File: src/rtl/des_key_sched.sv
// DES key-schedule controller: holds C/D, drives the external shift stage and
// presents one PC2 subkey per round in encrypt (K1..K16) or decrypt (K16..K1) order.
//
// state | meaning
// IDLE  | no key loaded, outputs quiet, waiting for i_start
// ROUND | subkey for o_round valid, waiting for i_next
module des_key_sched #(
  parameter int NUM_ROUNDS = 16
) (
  input  logic        i_clk,
  input  logic        i_rst,
  input  logic        i_start,
  input  logic [63:0] i_key,
  input  logic        i_mode,
  input  logic        i_next,
  output logic [55:0] o_cd,
  output logic [2:0]  o_func,
  input  logic [55:0] i_cd_shifted,
  output logic [47:0] o_subkey,
  output logic        o_valid,
  output logic [3:0]  o_round,
  output logic        o_busy
);

  typedef enum logic {IDLE, ROUND} state_t;

  localparam logic [2:0] F_L1   = 3'd0;
  localparam logic [2:0] F_L2   = 3'd1;
  localparam logic [2:0] F_R1   = 3'd2;
  localparam logic [2:0] F_R2   = 3'd3;
  localparam logic [2:0] F_KEEP = 3'd4;
  localparam logic [3:0] LAST   = 4'(NUM_ROUNDS - 1);

  // FIPS 46-3 tables, 1-based with bit 1 = MSB
  localparam int PC1 [56] = '{
    57, 49, 41, 33, 25, 17,  9,
     1, 58, 50, 42, 34, 26, 18,
    10,  2, 59, 51, 43, 35, 27,
    19, 11,  3, 60, 52, 44, 36,
    63, 55, 47, 39, 31, 23, 15,
     7, 62, 54, 46, 38, 30, 22,
    14,  6, 61, 53, 45, 37, 29,
    21, 13,  5, 28, 20, 12,  4};

  localparam int PC2 [48] = '{
    14, 17, 11, 24,  1,  5,
     3, 28, 15,  6, 21, 10,
    23, 19, 12,  4, 26,  8,
    16,  7, 27, 20, 13,  2,
    41, 52, 31, 37, 47, 55,
    30, 40, 51, 45, 33, 48,
    44, 49, 39, 56, 34, 53,
    46, 42, 50, 36, 29, 32};

  state_t      state_q, state_d;
  logic [55:0] cd_q, cd_d;
  logic [3:0]  round_q, round_d;
  logic        mode_q, mode_d;
  logic [55:0] pc1_key;
  logic [47:0] pc2_cd;
  logic        one_step;

  for (genvar g = 0; g < 56; g++) begin : g_pc1
    assign pc1_key[55-g] = i_key[64-PC1[g]];
  end

  for (genvar g = 0; g < 48; g++) begin : g_pc2
    assign pc2_cd[47-g] = i_cd_shifted[56-PC2[g]];
  end

  // parity bits (DES bits 8, 16, ..., 64) are dropped by PC1
  logic unused_parity;
  assign unused_parity = ^{i_key[56], i_key[48], i_key[40], i_key[32],
                           i_key[24], i_key[16], i_key[8], i_key[0]};

  always_ff @(posedge i_clk or posedge i_rst) begin
    if (i_rst) begin
      state_q <= IDLE;
      cd_q    <= '0;
      round_q <= '0;
      mode_q  <= 1'b0;
    end else begin
      state_q <= state_d;
      cd_q    <= cd_d;
      round_q <= round_d;
      mode_q  <= mode_d;
    end
  end

  always_comb begin
    state_d = state_q;
    cd_d    = cd_q;
    round_d = round_q;
    mode_d  = mode_q;
    case (state_q)
      IDLE: begin
        if (i_start) begin
          state_d = ROUND;
          cd_d    = pc1_key;
          round_d = '0;
          mode_d  = i_mode;
        end
      end
      ROUND: begin
        if (i_next) begin
          if (round_q == LAST) begin
            state_d = IDLE;
            cd_d    = '0;
            round_d = '0;
          end else begin
            cd_d    = i_cd_shifted;
            round_d = round_q + 4'd1;
          end
        end
      end
      default: state_d = IDLE;
    endcase
  end

  // Rounds 1, 2, 9, 16 shift by one; decrypt starts from C16D16 = C0D0 so round 1 keeps
  always_comb begin
    o_func   = F_KEEP;
    one_step = (round_q == 4'd1) || (round_q == 4'd8) || (round_q == LAST);
    if (state_q == ROUND) begin
      if (!mode_q)
        o_func = (one_step || round_q == 4'd0) ? F_L1 : F_L2;
      else if (round_q != 4'd0)
        o_func = one_step ? F_R1 : F_R2;
    end
  end

  assign o_valid  = (state_q == ROUND);
  assign o_busy   = (state_q != IDLE);
  assign o_cd     = cd_q;
  assign o_round  = round_q;
  assign o_subkey = o_valid ? pc2_cd : '0;

endmodule
File: config.mk
export PLATFORM = asap7
export DESIGN_NAME = des_key_sched
export DESIGN_NICKNAME = d
export VERILOG_FILES = /design/src/rtl/des_key_sched.sv
export SDC_FILE = /design/constraint.sdc
export NUM_CORES = 1
export LEC_CHECK = 0
export BUFFER_PORTS_ARGS = -buffer_cell BUFx2_ASAP7_75t_R
export CORE_UTILIZATION = 45
export CORNER = WC
export DETAILED_ROUTE_END_ITERATION = 10
export HOLD_SLACK_MARGIN = 2.0
export PLACE_DENSITY = 0.82
export RECOVER_POWER = 50
export SLEW_MARGIN = 20
export SYNTH_ARGS = -nofsm -noshare
export SYNTH_HDL_FRONTEND = slang
export SYNTH_SLANG_ARGS = --single-unit
File: constraint.sdc
# times in ps, capacitances in fF
create_clock -name i_clk -period 386 [get_ports i_clk]
set_input_delay 38.6 -clock i_clk [delete_from_list [all_inputs] [get_ports i_clk]]
set_output_delay 38.6 -clock i_clk [all_outputs]
set_load 0.5 [all_outputs]
* Word-level counts from Yosys, hierarchy flattened
Cells that the tools add are included.
Word-level totals: memories 0, word-level logic and storage cells 36, register bits after elaboration 62, bits in read-only memories 0, output and inout bits 113, bits of input ports 125, bits in latches 0, RAM bits 0
Operators by class: multiply operators 0, multiplexer cells 18, equal/unequal tests 5, add/sub/neg operators 1, divide/modulo/power cells 0, shift-type cells 0, reductions and logical operators 7, magnitude comparators 0, bitwise gates (word level) 1
Operator list (number):
- $mux W56 | 3
- $pmux W56 S2 | 1
- $mux W48 | 1
- $mux W4 | 3
- $mux W3 | 3
- $eq A4 B4 Y1 const B | 2
- $pmux W4 S2 | 1
- $mux W1 | 5
- $add A4 B1 Y4 const B | 1
- $eq A4 B1 Y1 const B | 1
- $logic_not A4 Y1 | 1
- $ne A2 B2 Y1 const B | 2
- $reduce_and A2 Y1 | 2
- $reduce_bool A4 Y1 | 1
- $logic_or A1 B1 Y1 | 3
- $pmux W1 S2 | 1
- $not A1 Y1 | 1

* Depth between registers and ports, before layout
Gate-level depths: netlist of the first run.
word-level depth 7, gate-level depth with buffers 7, gate-level depth less buffers 4

* Least setup slack after synthesis of the first run
No wires, ideal clock.
kind register to register, from register round_q[0] (netlist: o_round[0]), to register cd_q[19] (netlist: o_cd[19]), stages on the path, launching flop included 6, path buffers 2, clock period less this slack 345.0 ps, setup time 11.9 ps, arrival 333.0 ps, slack 41.0 ps, cells stage by stage DFFASRHQNx1 -> OR4x1 -> BUFx6f -> BUFx3 -> AO221x1 -> OA21x2
Between the ends: word-level cells in the longest chain between the ends 4
RTL lines:
- start, declared | line 57 | logic [3:0] round_q, round_d;
- start signal, assigned | line 85 | round_q <= round_d;
- $eq A4 B4 Y1 | line 106 | if (round_q == LAST) begin
- $mux W56 | line 106
- $mux W56 | line 105 | if (i_next) begin
- $pmux W56 S2 | line 95 | case (state_q)
- end signal, assigned | line 79 | cd_q <= '0;
- end signal, assigned | line 84 | cd_q <= cd_d;
- end, declared | line 56 | logic [55:0] cd_q, cd_d;
No other way between the ends. The select of a mux whose other input is x is not followed. A chain may end at the register's enable or synchronous reset.

* Final worst setup path of the first run
from register round_q[1] (netlist: o_round[1]), to output o_func[0]
Between the ends: word-level cells in the longest chain between the ends 7, elaborated cells between the ends (all ways) 13, those cells by class 3 x eq/ne; 5 x mux; 5 x reduce/logical
RTL lines:
- $eq A4 B1 Y1 or $eq A4 B4 Y1 (tied branches) | line 123 | one_step = (round_q == 4'd1) || (round_q == 4'd8) || (round_q == LAST);
- $logic_or A1 B1 Y1 (2 in a row) | line 123
- $mux W1 or $logic_or A1 B1 Y1 (tied branches) | line 128, 126
- $mux W3 or $mux W1 (tied branches) | line 127, 126
- $mux W3 * | line 125 | if (!mode_q)
- $mux W3 * | line 124 | if (state_q == ROUND) begin
- end, declared | line 17 | output logic [2:0] o_func,
Mark *: on every way between the ends. The rest lies on a longest branch, timed or not.

==> results of run 1 <==
## synth_stat cells
master,n
AND2x2,49
AND2x4,1
AND3x1,3
AND4x1,1
AO21x1,5
AO221x1,56
AO32x1,1
BUFx2,22
BUFx3,7
BUFx6f,2
DFFASRHQNx1,62
INVx1,65
INVx4,1
NAND2x1,2
NAND2x2,2
NOR2x1,2
OA211x2,1
OA21x2,58
OA22x2,1
OR2x2,3
OR3x1,3
OR4x1,1
TIEHIx1,1
## stage by stage
| step | TNS, ps | std cells | util, % | worst slack, ps |
|---|---|---|---|---|
| after global routing | -2859 | 841 | 81.9 | -46.4 |
| after global placement | -166 | 701 | 65.7 | -5.89 |
| after detailed placement | -605 | 701 | 65.7 | -14.7 |
| after floorplan | 0 | 410 | - | 41.0 |
| after CTS | -430 | 801 | 74.8 | -26.2 |
| final | -1658 | 841 | 81.9 | -27.8 |
## where the power goes
part | leakage, nW | switching, W | internal (W)
clock | 31.2 | 0.0000527 | 0.0000632
sequential | 168 | 0.00000858 | 0.000164
combinational | 822 | 0.0000847 | 0.000128
## final timing paths
check	end	slack, ps	cells after the start	from
max in group asynchronous	mode_q	24	5	i_rst
max	o_func[0]	-28	5	o_round[1]
min in group asynchronous	o_cd[1]	124	4	i_rst
min	o_cd[34]	21	4	i_key[45]
max reg2reg	o_cd[46]	-23	7	o_round[1]
min reg2reg	o_cd[37]	105	2	o_cd[37]
## worst reg2reg max path, stage delays in order (launching register included)
cell,delay [ps]
DFFASRHQNx1,103
BUFx2,38
BUFx2,28
OR4x2,82
BUFx3,40
BUFx4f,32
AO221x1,48
OA21x2,29
## repair_timing
item	4_1_cts	5_1_grt
endpoints found under the setup margin	109	108
resized for setup	51	106
gates cloned	2	10
setup buffers	13	30
hold endpoints to repair	91	2
pin swaps	4	23
hold buffers	69	2
## registers in the layout, indices dropped and copies added, names as in the netlist
name	cells
mode_q	1
o_busy	1
o_cd	56
o_round	4
## cell families (layout without fill, tap and decap cells)
logic type             after synthesis  count (layout)
AOI/OAI and AO/OA                  122             122
buffers and inverters               97             452
other                                1              62
DFF                                 62              62
and+or+nand+nor                     67              67
## area by class of cell
class                   count  area, um^2  share of cell area, %
repair buffers            370        32.1                   36.5
flip-flops and latches     62        23.5                   26.7
multi-input cells         189        22.7                   25.7
inverters                  66        2.96                   3.36
tie cells                  62        2.71                   3.08
well taps                  76        2.22                   2.52
clock buffers              15        1.76                   2.00
clock inverters             1      0.0729                 0.0828
## per-layer routing
metal  part of all wire (%)  routed length (um)
M2                       26                 491
M3                       49                 923
M4                       15                 280
M5                      9.8                 185
M6                        0                   0
M7                        0                   0
==> metrics, run 1 <==
kind of critical path=flip-flop to output pin; Hold Crit Class=input port to flip-flop; syn_area_per_cell=0.143 um^2; I/O Buffers=229; post-DP HPWL=1100 um; CP top delay family=flip-flops; slowest stage delay, CP=103 ps; Slew Viols, Final=36; Worst Slack Setup Final=-27.8 ps; min Tclk post-route=414 ps; CTS tree=done; CP bufs+invs=3; CTS root buf=BUFx2; slowest cell on the critical path=DFFASRHQNx1; Initial Util=46.5%; M2 GRT Util=23.1%; Worst setup EP type=output pin; Placed Area=70.6 um^2; status=finished, violations left; post-synthesis compound-gate area fraction=29.8%; # setup viols final=91; # diodes=0; full die area=157 um^2; first-pass GRT wire length=2470 um; commonest non-fill, non-tap cell in the layout=BUFx2; Distinct cells, synth=23; # DRC=0; final net count=885; H-tree depth=3; drt wl/cell=2.23 um; Crit path required time=347 ps; final wirelength=1880 um; proportion of layout cells with a drive suffix above 1=65.9%; post-synth top area cell=DFFASRHQNx1; gr busiest metal=M3; largest net degree at the start of global routing=47; Max Cap Violations=0; IO Count=238; share of the synthesized area in the top cell type=47.1%; antenna-violating nets left=0; Slew HR=-44.9%; peak supply drop=3260 uV; critical path peak fanout=4; Clk Latency, worst-skew pair=94 ps; clock transition at the registers of the reported paths=50 ps; xor-xnor portion of the synthesized cell area=0%; hold slack=20.8 ps; synthesized area=50.0 um^2; Filler Cells Inserted=447; drt pass-1 iters=4; CORE AREA=107 um^2; commonest non-fill, non-tap cells in the layout=BUFx2 (301), INVx1 (65), DFFASRHQNx1 (62), TIEHIx1 (62), OA21x2 (58); Synth Register Bits=62; RSZ-0062 raised after global routing=true; fmax=2420 MHz; skew final=9.74 ps; gr usage total=12.7%; adder-cell share of the synthesized area=0%; Syn Inst Count=349; gr ovfl total=0; Pwr per Cell Area=5710 mW/mm^2; Die Wd=12.5 um; clock sinks=62; Setup crit start kind=flip-flop; Ys Warns=1; vias in the first global route=5221; ratio of final minimum period to clock period=107%; Area contributors post-synth=DFFASRHQNx1 (47%), AO221x1 (16%), OA21x2 (12%); global placement routability congestion=0.556; Overall Power=0.000503 W; vias=5594; Hold Fails Final Rpt=0; Most Frequent Cell on Critical Path=BUFx3; post-synthesis simple-gate area fraction=12.1%; Lkg Pwr=1020 nW; Vias/cell=6.65; Area growth syn-to-layout=76.3%; post-route design area=88.0 um^2; sequential share of the synthesized area=47.1%; Vert. Die Dim=12.5 um; main combinational cell family by area after synthesis=compound AO/OA/AOI/OAI gates; critical path arrival=375 ps; worst-margin pin slew=464 ps; FP Rows=38; number of DRC markers in iteration 0=139; cts bufs inserted=9; Bufs on Longest Clock Path=2; M3 Track Usage GR=25.9%; M4 global-route usage=6.20%; failing checks=max-slew violations, negative setup slack; crit-path cells=BUFx3, OA211x2, OR3x1, INVx1, BUFx3
No activity file was read; power rests on OpenSTA's default activity.
==> run 2, diff against run 1 <==
CORE_ASPECT_RATIO = 0.5   (was unset)
==> run 2 against run 1 <==
The run still ends with max-slew violations, negative setup slack unresolved; non-clock buffer count shrank 93; via count shrank 13%; critical path type unchanged; cell count shrank 14%; flip-flop and latch count is the same; largest power group unchanged; wire length shrank 19%; sequential power is essentially flat; clock-buffer cell count shrank 1; critical endpoint unchanged; global-route usage shrank 1.9 points; die area grew 1.6%; largest cell class is now registers.
==> metrics, run 2 (synthesis results as in run 1) <==
status=finished, violations left; failing checks=max-slew violations, negative setup slack; kind of critical path=flip-flop to output pin; IO Count=238; first-pass GRT wire length=2190 um; drt wl/cell=2.09 um; gr ovfl total=0; ratio of final minimum period to clock period=106%; CTS root buf=BUFx4; Max Cap Violations=0; Worst R2R End=o_cd[27]; full die area=160 um^2; CORE AREA=108 um^2; crit-path cells=BUFx3, OA211x2, OR3x1, INVx1, BUFx3; Worst Slack Setup Final=-23.9 ps; commonest non-fill, non-tap cells in the layout=BUFx2 (246), INVx1 (65), DFFASRHQNx1 (62), TIEHIx1 (62), OA21x2 (58); vias=4865; Slew Viols, Final=26; fmax=2440 MHz; final wirelength=1520 um; Area growth syn-to-layout=53.7%; Hold Crit Class=input port to flip-flop; H-tree depth=3; Crit path required time=347 ps; Hold EP=o_cd[34]; DP Cell Count=678; Hold Fails Final Rpt=0; global placement routability congestion=0.584; skew final=6.31 ps; worst-margin pin slew=328 ps; worst hold path depth=3; antenna-violating nets left=0; Slew HR=-2.64%; Lkg Pwr=808 nW; multi-input combinational cell area=21.5 um^2; pre-CTS WS=8.41 ps; CTS tree=done; critical path arrival=371 ps; Setup crit start kind=flip-flop; # diodes=0; gr usage total=10.7%; vias in the first global route=4664; # DRC=0; Placed Area=69.9 um^2; non-filler cells, final=726; critical path peak fanout=4; r2r worst-path depth=7; slowest stage delay, CP=98 ps; FP Rows=27; Die Wd=16.9 um; Bufs on Longest Clock Path=2; Worst setup EP type=output pin; min Tclk post-route=410 ps; final net count=792; hold slack=6.39 ps; Initial Util=46.1%; Sequential Area=23.5 um^2; worst hold start=i_key[45]; commonest non-fill, non-tap cell in the layout=BUFx2; number of DRC markers in iteration 0=176; proportion of layout cells with a drive suffix above 1=60.9%; Vert. Die Dim=9.45 um; largest net degree at the start of global routing=41; I/O Buffers=229; Pwr per Cell Area=6200 mW/mm^2; Clk Latency, worst-skew pair=90 ps; drt pass-1 iters=4; r2r setup slk=-16 ps; Vias/cell=6.70; clock transition at the registers of the reported paths=32 ps; post-route design area=76.8 um^2; clock sinks=62; CP top delay family=flip-flops; origin of the critical flop-to-flop path=o_busy; CP bufs+invs=3; flip-flop count of the largest register after layout=56; cts bufs inserted=9; slowest cell on the critical path=DFFASRHQNx1; Fin Setup TNS=-737 ps; post-DP HPWL=1090 um; peak supply drop=1960 uV; Most Frequent Cell on Critical Path=BUFx3; Filler Cells Inserted=566; # setup viols final=77; RSZ-0062 raised after global routing=true
-- run 2: changes by cell type in the layout (fill, tap and decap cells not counted), moves of 2 or more --
cell    previous run  this run
BUFx2            301       246
BUFx6f            40        11
AND2x2            21        40
AND2x4            29        10
BUFx3             21        11
BUFx4              3         9
BUFx4f             4         2
-- run 2: metal layers --
metal | GRT usage [%] | routed length (um) | vias to the layer above
M7 | 0 | 0 | -
M6 | 0 | 0 | 0
M5 | 7.24 | 172 | 2
M4 | 4.73 | 183 | 188
M3 | 21.0 | 693 | 427
M2 | 20.0 | 466 | 2474
M1 | - | - | 1774
-- run 2: power breakdown --
group / internal (W) / switching (W) / total [W]
combinational: 0.000110 / 0.0000756 / 0.000186
sequential: 0.000165 / 0.00000851 / 0.000173
clock: 0.0000651 / 0.0000518 / 0.000117
-- run 2: area by class of cell --
cell class	count	share of cell area (%)
timing repair buffer	277	29.6
tap	54	2.05
multi-input combinational	189	28.0
tie	62	3.53
sequential	62	30.6
clock inverter	2	0.190
clock buffer	14	2.24
inverter	66	3.82
-- run 2: stage by stage --
step / util [%] / power [W]
after detailed placement: 64.6 / 0.000337
final: 70.9 / 0.000476
after global placement: 64.6 / 0.000335
after global routing: 70.9 / 0.000492
after CTS: 67.5 / 0.000462
after floorplan: - / 0.000271
-- run 2: worst reg2reg max path: stages (launching register included) --
cell and delay (ps):
DFFASRHQNx1 119, BUFx3 48, NAND2x2 19, OA21x2 48, BUFx6f 36, BUFx12f 30, AO221x1 39, OA21x2 34
-- run 2: how the worst max path moves through the flow --
stage | start | endpoint | cells past startpoint
2_1_floorplan | o_round[0] | o_cd[19] | 5
3_3_place_gp | o_busy | o_cd[27] | 5
3_5_place_dp | o_busy | o_cd[27] | 5
4_1_cts | o_round[2] | o_func[0] | 5
5_1_grt | o_round[2] | o_func[0] | 5
6_report | o_round[2] | o_func[0] | 5
-- run 2: what timing repair did --
item,CTS,global route
endpoints found under the setup margin,50,104
resized for setup,13,50
pin swaps,1,5
hold endpoints to repair,25,6
hold buffers,4,6
setup buffers,9,8
gates cloned,0,5
